File: src/rtl/peripheral_mpi_pkg.sv
// Shared constants and types for the MPI multi-channel receive buffer.
package peripheral_mpi_pkg;

  localparam logic [1:0] MPI_REG_DATA   = 2'd0;
  localparam logic [1:0] MPI_REG_STATUS = 2'd1;
  localparam logic [1:0] MPI_REG_CTRL   = 2'd2;

  localparam int MPI_CTRL_IRQ_EN     = 0;
  localparam int MPI_CTRL_FLUSH      = 1;
  localparam int MPI_STATUS_PKT_LSB  = 16;

  typedef enum logic {CH_ACCEPT, CH_DROP} mpi_ch_state_t;

endpackage

File: src/rtl/peripheral_mpi_rx_channel.sv
// One receive channel: {last, flit} FIFO, flit/packet counters, flush FSM and irq.
//  state     | meaning
//  CH_ACCEPT | flits are pushed into the FIFO while not full
//  CH_DROP   | remainder of a flushed packet is swallowed up to its last flit
module peripheral_mpi_rx_channel
  import peripheral_mpi_pkg::*;
#(
  parameter int W    = 32,
  parameter int SIZE = 16,
  parameter int CW   = $clog2(SIZE + 1)
) (
  input  logic          clk,
  input  logic          rst,
  input  logic [W-1:0]  in_flit,
  input  logic          in_last,
  input  logic          in_valid,
  output logic          in_ready,
  input  logic          pop_req,
  input  logic          flush,
  input  logic          ctrl_we,
  input  logic          irq_en_wdata,
  output logic [W-1:0]  head_flit,
  output logic          empty,
  output logic [CW-1:0] flit_cnt,
  output logic [CW-1:0] pkt_cnt,
  output logic          irq_en,
  output logic          irq
);

  localparam int PW = $clog2(SIZE);

  logic [W:0]    mem [SIZE];
  logic [PW-1:0] wr_ptr, rd_ptr;
  mpi_ch_state_t state, state_nxt;
  logic          run, in_pkt, full, hs, push, pop, push_last, pop_last;

  assign full      = (flit_cnt == CW'(SIZE));
  assign empty     = (flit_cnt == '0);
  // run holds ready low through reset and for the first cycle after release
  assign in_ready  = run && ((state == CH_DROP) || !full);
  assign hs        = in_valid && in_ready;
  assign push      = hs && (state == CH_ACCEPT) && !flush;
  assign pop       = pop_req && !empty && !flush;
  assign push_last = push && in_last;
  assign pop_last  = pop && mem[rd_ptr][W];
  assign head_flit = mem[rd_ptr][W-1:0];

  always_comb begin
    state_nxt = state;
    case (state)
      CH_ACCEPT: if (flush) state_nxt = (hs ? !in_last : in_pkt) ? CH_DROP : CH_ACCEPT;
      CH_DROP:   if (hs && in_last) state_nxt = CH_ACCEPT;
      default:   state_nxt = CH_ACCEPT;
    endcase
  end

  always_ff @(posedge clk or negedge rst) begin
    if (!rst) begin
      state    <= CH_ACCEPT;
      run      <= 1'b0;
      in_pkt   <= 1'b0;
      wr_ptr   <= '0;
      rd_ptr   <= '0;
      flit_cnt <= '0;
      pkt_cnt  <= '0;
      irq_en   <= 1'b0;
      irq      <= 1'b0;
    end else begin
      run   <= 1'b1;
      state <= state_nxt;
      if (flush) begin
        in_pkt   <= 1'b0;
        wr_ptr   <= '0;
        rd_ptr   <= '0;
        flit_cnt <= '0;
        pkt_cnt  <= '0;
      end else begin
        if (push) begin
          wr_ptr <= wr_ptr + PW'(1);
          in_pkt <= !in_last;
        end
        if (pop) rd_ptr <= rd_ptr + PW'(1);
        flit_cnt <= flit_cnt + CW'(push) - CW'(pop);
        pkt_cnt  <= pkt_cnt + CW'(push_last) - CW'(pop_last);
      end
      if (ctrl_we) irq_en <= irq_en_wdata;
      irq <= irq_en && (pkt_cnt != '0);
    end
  end

  always_ff @(posedge clk) begin
    if (push) mem[wr_ptr] <= {in_last, in_flit};
  end

endmodule

File: src/rtl/peripheral_mpi_rx_buffer_mc.sv
// Multi-channel NoC receive buffer with a word register port for the bus adapters.
module peripheral_mpi_rx_buffer_mc
  import peripheral_mpi_pkg::*;
#(
  parameter int NOC_FLIT_WIDTH = 32,
  parameter int SIZE           = 16,
  parameter int N              = 4,
  localparam int CW            = $clog2(SIZE + 1),
  localparam int AW            = $clog2(N) + 2
) (
  input  logic                        clk,
  input  logic                        rst,
  input  logic [N*NOC_FLIT_WIDTH-1:0] noc_in_flit,
  input  logic [N-1:0]                noc_in_last,
  input  logic [N-1:0]                noc_in_valid,
  output logic [N-1:0]                noc_in_ready,
  input  logic                        reg_req,
  input  logic                        reg_we,
  input  logic [AW-1:0]               reg_addr,
  input  logic [NOC_FLIT_WIDTH-1:0]   reg_wdata,
  output logic [NOC_FLIT_WIDTH-1:0]   reg_rdata,
  output logic                        reg_ack,
  output logic                        reg_err,
  output logic [N-1:0]                irq
);

  localparam int W = NOC_FLIT_WIDTH;

  logic [W-1:0]  head_flit [N];
  logic [CW-1:0] flit_cnt  [N];
  logic [CW-1:0] pkt_cnt   [N];
  logic [N-1:0]  empty, irq_en, pop_ch, flush_ch, ctrl_we_ch;
  logic [AW-1:0] ch_sel;
  logic [1:0]    off;
  logic          ch_ok, addr_err, unused_wdata;
  logic [W-1:0]  rd_mux;

  assign ch_sel       = reg_addr >> 2;
  assign off          = reg_addr[1:0];
  assign ch_ok        = (ch_sel < AW'(N));
  assign addr_err     = !ch_ok || (off == 2'd3);
  assign unused_wdata = ^reg_wdata[W-1:2];

  for (genvar c = 0; c < N; c++) begin : g_ch
    logic hit;
    assign hit           = reg_req && ch_ok && (ch_sel == AW'(c));
    assign pop_ch[c]     = hit && !reg_we && (off == MPI_REG_DATA);
    assign ctrl_we_ch[c] = hit && reg_we && (off == MPI_REG_CTRL);
    assign flush_ch[c]   = ctrl_we_ch[c] && reg_wdata[MPI_CTRL_FLUSH];

    peripheral_mpi_rx_channel #(.W(W), .SIZE(SIZE), .CW(CW)) u_ch (
      .clk          (clk),
      .rst          (rst),
      .in_flit      (noc_in_flit[c*W +: W]),
      .in_last      (noc_in_last[c]),
      .in_valid     (noc_in_valid[c]),
      .in_ready     (noc_in_ready[c]),
      .pop_req      (pop_ch[c]),
      .flush        (flush_ch[c]),
      .ctrl_we      (ctrl_we_ch[c]),
      .irq_en_wdata (reg_wdata[MPI_CTRL_IRQ_EN]),
      .head_flit    (head_flit[c]),
      .empty        (empty[c]),
      .flit_cnt     (flit_cnt[c]),
      .pkt_cnt      (pkt_cnt[c]),
      .irq_en       (irq_en[c]),
      .irq          (irq[c])
    );
  end

  always_comb begin
    rd_mux = '0;
    for (int c = 0; c < N; c++) begin
      if (ch_sel == AW'(c)) begin
        case (off)
          MPI_REG_DATA:   if (!empty[c]) rd_mux = head_flit[c];
          MPI_REG_STATUS: begin
            rd_mux[0 +: CW]                  = flit_cnt[c];
            rd_mux[MPI_STATUS_PKT_LSB +: CW] = pkt_cnt[c];
          end
          MPI_REG_CTRL:   rd_mux[MPI_CTRL_IRQ_EN] = irq_en[c];
          default:        rd_mux = '0;
        endcase
      end
    end
    if (reg_we || addr_err) rd_mux = '0;
  end

  always_ff @(posedge clk or negedge rst) begin
    if (!rst) begin
      reg_ack   <= 1'b0;
      reg_err   <= 1'b0;
      reg_rdata <= '0;
    end else begin
      reg_ack   <= reg_req;
      reg_err   <= reg_req && addr_err;
      reg_rdata <= reg_req ? rd_mux : '0;
    end
  end

endmodule

File: config.mk
export PLATFORM = asap7
export DESIGN_NAME = peripheral_mpi_rx_buffer_mc
export DESIGN_NICKNAME = d
export VERILOG_FILES = /design/src/rtl/peripheral_mpi_pkg.sv /design/src/rtl/peripheral_mpi_rx_channel.sv /design/src/rtl/peripheral_mpi_rx_buffer_mc.sv
export SDC_FILE = /design/constraint.sdc
export NUM_CORES = 2
export LEC_CHECK = 0
export ABC_AREA = 0
export BUFFER_PORTS_ARGS = -buffer_cell BUFx2_ASAP7_75t_R
export CORE_MARGIN = 2.5
export CORE_UTILIZATION = 35
export CORNER = TC
export CTS_CLUSTER_DIAMETER = 10
export DETAILED_ROUTE_END_ITERATION = 8
export PLACE_DENSITY = 0.56
export SYNTH_ARGS = -nofsm -noshare
export SYNTH_HDL_FRONTEND = slang
export SYNTH_SLANG_ARGS = --single-unit
File: constraint.sdc
# times in ps, capacitances in fF
create_clock -name clk -period 788 [get_ports clk]
set_input_delay 39.4 -clock clk [delete_from_list [all_inputs] [get_ports clk]]
set_output_delay 39.4 -clock clk [all_outputs]
set_load 0.5 [all_outputs]
File: asap7_excerpts/config.mk
# From asap7/config.mk (excerpt)
# A value set with ?= is a default, which the design's own settings replace.
export DONT_USE_CELLS          = *x1p*_ASAP7* *xp*_ASAP7*
export DONT_USE_CELLS          += SDF* ICG*
export IO_PLACER_H             ?= M4
export IO_PLACER_V             ?= M5
export MIN_ROUTING_LAYER       ?= M2
export MIN_CLK_ROUTING_LAYER   ?= M4
export MAX_ROUTING_LAYER       ?= M7
File: asap7_excerpts/tech.lef
# From asap7/lef/asap7_tech_1x_201209.lef (excerpt)
LAYER M2
  TYPE ROUTING ;
  DIRECTION HORIZONTAL ;
  WIDTH 0.018 ;
  PITCH 0.045 0.036 ;
END M2
LAYER M3
  TYPE ROUTING ;
  DIRECTION VERTICAL ;
  PITCH 0.036 ;
  WIDTH 0.018 ;
END M3
LAYER M4
  TYPE ROUTING ;
  DIRECTION HORIZONTAL ;
  PITCH 0.048 ;
  WIDTH 0.024 ;
END M4
LAYER M5
  TYPE ROUTING ;
  DIRECTION VERTICAL ;
  PITCH 0.048 ;
  WIDTH 0.024 ;
END M5
LAYER M6
  TYPE ROUTING ;
  DIRECTION HORIZONTAL ;
  PITCH 0.064 ;
  WIDTH 0.032 ;
END M6
LAYER M7
  TYPE ROUTING ;
  DIRECTION VERTICAL ;
  PITCH 0.064 ;
  WIDTH 0.032 ;
  TYPE ROUTING ;
  DIRECTION VERTICAL ;
END M7
# From asap7/lef/asap7sc7p5t_28_R_1x_220121a.lef (excerpt)
SITE asap7sc7p5t
  CLASS CORE ;
  SIZE 0.054 BY 0.270 ;
END asap7sc7p5t
File: asap7_excerpts/setRC.tcl
# From asap7/setRC.tcl (excerpt)
# Resistance in kohm and capacitance in fF, per um of wire. Final timing uses extracted values instead.
set_layer_rc -layer M2 -resistance 4.62311E-02 -capacitance 1.84542E-01
set_layer_rc -layer M3 -resistance 3.63251E-02 -capacitance 1.53955E-01
set_layer_rc -layer M4 -resistance 2.03083E-02 -capacitance 1.89434E-01
set_layer_rc -layer M5 -resistance 1.93005E-02 -capacitance 1.71593E-01
set_layer_rc -layer M6 -resistance 1.18619E-02 -capacitance 1.76146E-01
set_layer_rc -layer M7 -resistance 1.25311E-02 -capacitance 1.47030E-01
set_wire_rc -signal -resistance 3.23151E-02 -capacitance 1.73323E-01
set_wire_rc -clock -resistance 5.13971E-02 -capacitance 1.44549E-01
File: asap7_excerpts/cells.lib
/* Excerpt of the cell library that the flow read, with its values unchanged. Cells: for some kinds
   of gate, the type with the most total area after synthesis. It also covers part of the worst
   setup path after synthesis. Delay tables are given for some arcs of that path, cut to the rows
   and columns near its slews and loads. Of an arc's conditions, only those that set its delay on
   the path are kept. All files have the units and conditions of the first. Other cells, attributes
   and tables are omitted. */
/* asap7/lib/NLDM/asap7sc7p5t_AO_RVT_TT_nldm_211120.lib.gz */
library (asap7sc7p5t_AO_RVT_TT_nldm_211120) {
  delay_model : table_lookup;
  capacitive_load_unit (1,ff);
  leakage_power_unit : "1pW";
  time_unit : "1ps";
  voltage_unit : "1V";
  input_threshold_pct_fall : 50;
  input_threshold_pct_rise : 50;
  nom_temperature : 25;
  nom_voltage : 0.7;
  output_threshold_pct_fall : 50;
  output_threshold_pct_rise : 50;
  slew_lower_threshold_pct_fall : 10;
  slew_lower_threshold_pct_rise : 10;
  slew_upper_threshold_pct_fall : 90;
  slew_upper_threshold_pct_rise : 90;
  operating_conditions (PVT_0P7V_25C) {
    process : 1;
    temperature : 25;
    voltage : 0.7;
  }
  lu_table_template (delay_template_7x7_x1) {
    variable_1 : input_net_transition;
    variable_2 : total_output_net_capacitance;
  }
  cell (AO21x1_ASAP7_75t_R) {
    area : 0.08748;
    leakage_power () {
      value : 121.333;
    }
    pin (Y) {
      direction : output;
      function : "(A1 * A2) + (B)";
      max_capacitance : 46.08;
      timing () {
        related_pin : "B";
        timing_sense : positive_unate;
        timing_type : combinational;
        when : "(!A1 * A2)";
        cell_fall (delay_template_7x7_x1) {
          index_1 ("5, 10, 20");
          index_2 ("1.44, 2.88");
          values ( \
            "23.8612, 29.1279", \
            "25.1099, 30.3734", \
            "27.6486, 32.9208" \
          );
        }
      }
    }
    pin (A1) {
      direction : input;
      capacitance : 0.556025;
      rise_capacitance : 0.556025;
      fall_capacitance : 0.547479;
    }
    pin (A2) {
      direction : input;
      capacitance : 0.57002;
      rise_capacitance : 0.57002;
      fall_capacitance : 0.56961;
    }
    pin (B) {
      direction : input;
      capacitance : 0.570737;
      rise_capacitance : 0.56451;
      fall_capacitance : 0.570737;
    }
  }
}
/* asap7/lib/NLDM/asap7sc7p5t_INVBUF_RVT_TT_nldm_220122.lib.gz */
library (asap7sc7p5t_INVBUF_RVT_TT_nldm_211120) {
  lu_table_template (delay_template_7x7_x1) {
    variable_1 : input_net_transition;
    variable_2 : total_output_net_capacitance;
  }
  cell (INVx1_ASAP7_75t_R) {
    area : 0.04374;
    pin (Y) {
      direction : output;
      function : "!A";
      max_capacitance : 46.08;
      timing () {
        related_pin : "A";
        timing_sense : negative_unate;
        timing_type : combinational;
        cell_rise (delay_template_7x7_x1) {
          index_1 ("20, 40");
          index_2 ("1.44, 2.88");
          values ( \
            "15.2686, 21.1646", \
            "20.6986, 28.2361" \
          );
        }
      }
    }
    pin (A) {
      direction : input;
      capacitance : 0.619928;
      rise_capacitance : 0.619928;
      fall_capacitance : 0.619647;
    }
  }
}
/* asap7/lib/NLDM/asap7sc7p5t_OA_RVT_TT_nldm_211120.lib.gz */
library (asap7sc7p5t_OA_RVT_TT_nldm_211120) {
  cell (OA211x2_ASAP7_75t_R) {
    area : 0.11664;
    leakage_power () {
      value : 158.446;
    }
    pin (Y) {
      direction : output;
      function : "(A1 * B * C) + (A2 * B * C)";
      max_capacitance : 92.16;
    }
    pin (A1) {
      direction : input;
      capacitance : 0.488092;
      rise_capacitance : 0.483123;
      fall_capacitance : 0.488092;
    }
    pin (A2) {
      direction : input;
      capacitance : 0.516908;
      rise_capacitance : 0.516651;
      fall_capacitance : 0.516908;
    }
    pin (B) {
      direction : input;
      capacitance : 0.393812;
      rise_capacitance : 0.393812;
      fall_capacitance : 0.387549;
    }
    pin (C) {
      direction : input;
      capacitance : 0.404454;
      rise_capacitance : 0.404454;
      fall_capacitance : 0.395856;
    }
  }
}
/* asap7/lib/NLDM/asap7sc7p5t_SEQ_RVT_TT_nldm_220123.lib */
library (asap7sc7p5t_SEQ_RVT_TT_nldm_220123) {
  cell (DFFHQNx1_ASAP7_75t_R) {
    area : 0.2916;
    leakage_power () {
      value : 229.737;
    }
    pin (QN) {
      direction : output;
      function : "IQN";
      max_capacitance : 46.08;
    }
    pin (CLK) {
      direction : input;
      capacitance : 0.474736;
      rise_capacitance : 0.474467;
      fall_capacitance : 0.474736;
    }
    pin (D) {
      direction : input;
      capacitance : 0.558822;
      rise_capacitance : 0.558822;
      fall_capacitance : 0.555706;
    }
    ff (IQN,IQNN) {
      clocked_on : "CLK";
      next_state : "!D";
    }
  }
}
/* asap7/lib/NLDM/asap7sc7p5t_SIMPLE_RVT_TT_nldm_211120.lib.gz */
library (asap7sc7p5t_SIMPLE_RVT_TT_nldm_211120) {
  lu_table_template (delay_template_7x7_x1) {
    variable_1 : input_net_transition;
    variable_2 : total_output_net_capacitance;
  }
  cell (AND4x1_ASAP7_75t_R) {
    area : 0.10206;
    pin (Y) {
      direction : output;
      function : "(A * B * C * D)";
      max_capacitance : 46.08;
      timing () {
        related_pin : "A";
        timing_sense : positive_unate;
        timing_type : combinational;
        cell_rise (delay_template_7x7_x1) {
          index_1 ("20, 40");
          index_2 ("0.72, 1.44");
          values ( \
            "30.1695, 34.3027", \
            "35.3455, 39.5415" \
          );
        }
      }
    }
    pin (A) {
      direction : input;
      capacitance : 0.59462;
      rise_capacitance : 0.593463;
      fall_capacitance : 0.59462;
    }
    pin (B) {
      direction : input;
      capacitance : 0.552521;
      rise_capacitance : 0.552521;
      fall_capacitance : 0.541169;
    }
    pin (C) {
      direction : input;
      capacitance : 0.549304;
      rise_capacitance : 0.549304;
      fall_capacitance : 0.53609;
    }
    pin (D) {
      direction : input;
      capacitance : 0.567779;
      rise_capacitance : 0.567779;
      fall_capacitance : 0.554802;
    }
  }
  cell (FAx1_ASAP7_75t_R) {
    area : 0.20412;
    pin (CON) {
      direction : output;
      function : "(!A * !B) + (!A * !CI) + (!B * !CI)";
      max_capacitance : 46.08;
      timing () {
        related_pin : "B";
        timing_sense : negative_unate;
        timing_type : combinational;
        when : "(A * !CI)";
        cell_fall (delay_template_7x7_x1) {
          index_1 ("20, 40");
          index_2 ("0.72, 1.44");
          values ( \
            "20.4718, 24.7767", \
            "26.1427, 31.0518" \
          );
        }
      }
    }
    pin (SN) {
      direction : output;
      function : "(A * B * !CI) + (A * !B * CI) + (!A * B * CI) + (!A * !B * !CI)";
      max_capacitance : 46.08;
    }
    pin (A) {
      direction : input;
      capacitance : 1.82696;
      rise_capacitance : 1.82329;
      fall_capacitance : 1.82696;
    }
    pin (B) {
      direction : input;
      capacitance : 1.99671;
      rise_capacitance : 1.99586;
      fall_capacitance : 1.99671;
    }
    pin (CI) {
      direction : input;
      capacitance : 1.49446;
      rise_capacitance : 1.4923;
      fall_capacitance : 1.49446;
    }
  }
  cell (NOR2x1_ASAP7_75t_R) {
    area : 0.08748;
    leakage_power () {
      value : 82.0628;
    }
    pin (Y) {
      direction : output;
      function : "(!A * !B)";
      max_capacitance : 46.08;
    }
    pin (A) {
      direction : input;
      capacitance : 1.00136;
      rise_capacitance : 0.963743;
      fall_capacitance : 1.00136;
    }
    pin (B) {
      direction : input;
      capacitance : 1.01718;
      rise_capacitance : 1.01718;
      fall_capacitance : 1.01471;
    }
  }
  cell (XNOR2x2_ASAP7_75t_R) {
    area : 0.16038;
    pin (Y) {
      direction : output;
      function : "(A * B) + (!A * !B)";
      max_capacitance : 92.16;
      timing () {
        related_pin : "B";
        timing_sense : positive_unate;
        timing_type : combinational;
        when : "A";
        cell_fall (delay_template_7x7_x1) {
          index_1 ("5, 10, 20, 40");
          index_2 ("1.44, 2.88, 5.76");
          values ( \
            "26.1563, 29.7694, 35.6911", \
            "27.3931, 31.0147, 36.94", \
            "29.8218, 33.4497, 39.3716", \
            "34.4441, 38.0622, 43.961" \
          );
        }
      }
      timing () {
        related_pin : "B";
        timing_sense : negative_unate;
        timing_type : combinational;
        when : "!A";
        cell_fall (delay_template_7x7_x1) {
          index_1 ("5, 10, 20, 40");
          index_2 ("1.44, 2.88");
          values ( \
            "34.1295, 37.7838", \
            "35.6131, 39.2336", \
            "38.2382, 41.883", \
            "42.1618, 45.8018" \
          );
        }
      }
    }
    pin (A) {
      direction : input;
      capacitance : 0.972655;
      rise_capacitance : 0.968393;
      fall_capacitance : 0.972655;
    }
    pin (B) {
      direction : input;
      capacitance : 0.940348;
      rise_capacitance : 0.940348;
      fall_capacitance : 0.83577;
    }
  }
}
**Cells and area after synthesis, for the excerpt's cell types**

Cells by type:

| cell type | count | area (µm²) |
|---|---|---|
| DFFHQNx1 | 2,112 | 615.859 |
| AO21x1 | 2,137 | 186.945 |
| NOR2x1 | 1,789 | 156.502 |
| OA211x2 | 994 | 115.940 |
| INVx1 | 1,109 | 48.508 |
| XNOR2x2 | 51 | 8.179 |
| AND4x1 | 68 | 6.940 |
| FAx1 | 8 | 1.633 |
| other types (40) | 3,949 | 386.166 |
| total | 12,217 | 1,526.672 |

**Cell delays on the worst setup path before layout**

No wires, ideal clock.

- Path kind: flip-flop to flip-flop
- Clock arrival at the launching flip-flop: 0.0 ps

Arcs:

| cell type | timing arc | edges | input slew (ps) | output load (fF) | cell delay (ps) |
|---|---|---|---|---|---|
| DFFASRHQNx1 | CLK to QN | rise to rise | 0.0 | 6.06 | 78.6 |
| AND5x1 | C to Y | rise to rise | 65.7 | 2.91 | 58.0 |
| NOR3x2 | C to Y | rise to fall | 35.9 | 5.52 | 29.9 |
| AND2x2 | B to Y | fall to fall | 33.5 | 2.79 | 31.7 |
| OA211x2 | C to Y | fall to fall | 14.8 | 1.70 | 41.0 |
| AO21x1 | B to Y | fall to fall | 16.5 | 1.83 | 28.2 |
| XNOR2x2 | B to Y | fall to fall | 17.0 | 1.87 | 30.2 |
| NAND2x1 | A to Y | fall to rise | 13.8 | 2.00 | 18.8 |
| FAx1 | B to CON | rise to fall | 24.9 | 1.21 | 24.9 |
| INVx1 | A to Y | fall to rise | 31.7 | 1.56 | 19.0 |
| AND4x1 | A to Y | rise to rise | 22.0 | 0.50 | 29.4 |
| OR2x2 | A to Y | rise to rise | 13.2 | 0.94 | 20.4 |
| XNOR2x2 | B to Y | rise to fall | 9.1 | 0.53 | 33.0 |
| AND2x2 | B to Y | fall to fall | 9.2 | 0.56 | 18.5 |

- Data arrival time: 461.7 ps
- Required time: 780.0 ps
- Slack: 318.3 ps

==> metrics <==
clock tree buffer depth=4; vias in the first global route=88244; Final Hold Vio Count=0; die height=71.0 um; TritonCTS clock tree=done; startpoint class of the critical path=flop; GRT Total Usage=8.94%; Die W=71.0 um; CTS Sinks=2235; FF-to-FF setup slack=174 ps; dpl hpwl=23300 um; fmax=1.63 GHz; Final TNS setup=0 ps; Yosys cell types=48; leakage=1360 nW; unrepaired setup endpoints after global routing=false; first-pass iteration count of the detailed router=5; Max H-tree Level=4; Max Cap Viol=0; worst r2r path cells=9; clock skew=14.5 ps; CTS buffer count=139; Post-CTS Setup Bufs=0; Hold Path Class=primary input to asynchronous set/reset pin; GP Congestion=0.569; Area Growth Syn to Fin=7.00%; starting density of the core=35.3%; CTS clk-pin slew, worst paths=16 ps; grt ovf=0; # IOs=218; wire per inst=2.95 um; pwr dens=10400 mW/mm^2; Rel. slew slack=-7.06%; core area=0.00433 mm^2; largest net degree at the start of global routing=255; crit share post-route=77.9%; port bufs=187; Async SR Flop Fraction=5.50%; Worst VDD drop=0.00359 V; wire length on M4=3610 um; row cnt=243; layout cell share with drive strength beyond 1=24.0%; DR vias/cell=7.88; M2 Wirelength=17100 um; Worst-Margin Slew=343 ps; dominant synthesized flop cell=DFFHQNx1; Setup Crit Path Kind=flop to flop; critical path arrival=728 ps; violated checks=slew limit; synthesis-stage register bit count=2235; post-route ant nets=0; DR vias=104837; Crit. End Element=flop; die area=0.00505 mm^2; Final Setup Violations=0; post-synthesis sequential area ratio=43.4%; CP required=903 ps; routed wl M3=17900 um; synthesized area=0.00153 mm^2; Ys Warns=1; Tmin final=614 ps; Total Routed Length=39300 um; r2r endpoint=reg_rdata[15]$_DFF_PN0_; post-synthesis instance total=12217; Post-Syn Area per Cell=0.125 um^2; crit-path max FO=124; antenna cells=0; DR DRC count=0; First DRT Iteration DRCs=2363; Skew-Pair Late Insertion Delay=127 ps; Final nets=12668; first-pass GRT wire length=55700 um; worst r2r src=g_ch[0].u_ch.rd_ptr[0]$_DFFE_PN0P_; CTS Root Buffer Type=BUFx16f; Final Max Tran Viols=112; status=finished with violations; final core utilization=37.7%
## worst max-delay path: stages, from the launching register on
cell	delay, ps
DFFASRHQNx1	68
BUFx6f	39
BUFx24	53
BUFx10	53
OA211x2	77
OR3x1	32
AO21x1	26
AND3x1	45
OR4x1	59
AND2x2	27
## worst max-delay path by stage
| stage | start | to | slack (ps) | cells after the start |
|---|---|---|---|---|
| final | g_ch[0].u_ch.rd_ptr[0]$_DFFE_PN0P_ | reg_rdata[15]$_DFF_PN0_ | 174 | 9 |
| after global routing | g_ch[2].u_ch.rd_ptr[0]$_DFFE_PN0P_ | reg_rdata[10]$_DFF_PN0_ | 144 | 11 |
| after CTS | g_ch[2].u_ch.flit_cnt[2]$_DFF_PN0_ | g_ch[2].u_ch.pkt_cnt[4]$_DFF_PN0_ | 212 | 13 |
| after detailed placement | reg_addr[0] | g_ch[2].u_ch.pkt_cnt[4]$_DFF_PN0_ | 203 | 14 |
| after global placement | reg_addr[0] | g_ch[2].u_ch.pkt_cnt[4]$_DFF_PN0_ | 207 | 14 |
| after floorplan | g_ch[2].u_ch.flit_cnt[1]$_DFF_PN0_ | g_ch[2].u_ch.pkt_cnt[4]$_DFF_PN0_ | 318 | 13 |
## cell type report
cell class	count	area, um^2
clock buffers	209	71.5
tie cells	124	5.42
repair buffers	1071	86.6
well taps	731	21.3
inverters	1110	48.8
fillers	21328	2700
clock inverters	29	5.03
flip-flops and latches	2235	662
multi-input cells	7803	732
## synth_stat cells, types with 6 or more instances
| cell | n | share of area (%) |
|---|---|---|
| OR2x2 | 40 | 0.23 |
| OAI21x1 | 53 | 0.40 |
| FAx1 | 8 | 0.11 |
| OA21x2 | 390 | 2.6 |
| NAND2x1 | 1289 | 7.4 |
| BUFx12f | 6 | 0.10 |
| DFFHQNx1 | 2112 | 40 |
| BUFx4f | 6 | 0.046 |
| AND3x1 | 173 | 0.99 |
| AND5x1 | 12 | 0.092 |
| BUFx2 | 914 | 4.4 |
| AO21x1 | 2137 | 12 |
| OA211x2 | 994 | 7.6 |
| OR4x1 | 41 | 0.27 |
| XNOR2x2 | 51 | 0.54 |
| OR5x1 | 9 | 0.069 |
| AOI21x1 | 9 | 0.069 |
| AND4x1 | 68 | 0.45 |
| DFFASRHQNx1 | 123 | 3.1 |
| AO221x1 | 9 | 0.086 |
| BUFx3 | 109 | 0.62 |
| AO33x2 | 7 | 0.067 |
| NOR2x1 | 1789 | 10 |
| AO32x1 | 39 | 0.30 |
| OR3x1 | 439 | 2.5 |
| AND2x2 | 197 | 1.1 |
| INVx1 | 1109 | 3.2 |
| OAI22x1 | 9 | 0.086 |
| BUFx6f | 33 | 0.32 |
## per-layer routing
| metal | vias to the layer above | global-route usage, % | part of all wire, % |
|---|---|---|---|
| M7 | - | 0 | 0 |
| M6 | 0 | 0.0425 | 0.056 |
| M5 | 4 | 1.09 | 1.7 |
| M4 | 389 | 2.45 | 9.2 |
| M3 | 4429 | 17.3 | 46 |
| M2 | 59346 | 22.6 | 43 |
| M1 | 40669 | - | - |
## where the power goes
| part | switching (mW) | internal [mW] | leakage (nW) |
|---|---|---|---|
| registers | 1.18 | 6.10 | 494 |
| logic | 2.80 | 3.66 | 748 |
| clock network | 1.28 | 2.04 | 119 |
## flip-flops by register name (all words and copies together) (netlist names)
register / flops
g_ch.u_ch.wr_ptr: 16
g_ch.u_ch.pkt_cnt: 20
g_ch.u_ch.run: 1
g_ch.u_ch.flit_cnt: 20
g_ch.u_ch.rd_ptr: 16
g_ch.u_ch.irq_en: 4
g_ch.u_ch.in_pkt: 4
g_ch.u_ch.irq: 4
reg_rdata: 32
g_ch.u_ch.state: 4
reg_ack: 1
reg_err: 1
g_ch.u_ch.mem: 2112
## kinds of logic after synthesis
family          synth area share, %
simple gates                   23.6
compound gates                 23.6
fa+ha+maj                     0.107
xor+xnor                      0.588
other cells                 0.00287
buf+inv                        8.63
flops                          43.4
## metrics by stage
stage,hold WS (ps),instances,worst slack (ps),power [mW],instance area (um^2)
after floorplan,18.2,12340,318,13.0,1530
final,24.1,13312,174,17.1,1630
after global placement,58.6,12358,207,13.6,1500
after detailed placement,58.8,12358,203,13.6,1500
after global routing,16.0,13312,144,17.6,1630
after CTS,0.133,13308,212,17.1,1630
## cells in the final DEF (no fill, tap or decap), types with 53 or more instances in the layout
cell	n
TIEHIx1	124
NOR2x1	1789
BUFx2	926
AO21x1	2137
OR3x1	439
BUFx24	142
DFFASRHQNx1	123
OAI21x1	53
AND4x1	68
OA21x2	390
AND3x1	173
OA211x2	994
DFFHQNx1	2112
BUFx3	107
AND2x2	197
NAND2x1	1289
INVx1	1098
## timing repair
action,in CTS,in global routing
endpoints found under the hold margin,2252,0
hold buffers,712,0
resized for setup,0,0
(Power assumes the default switching activity.)
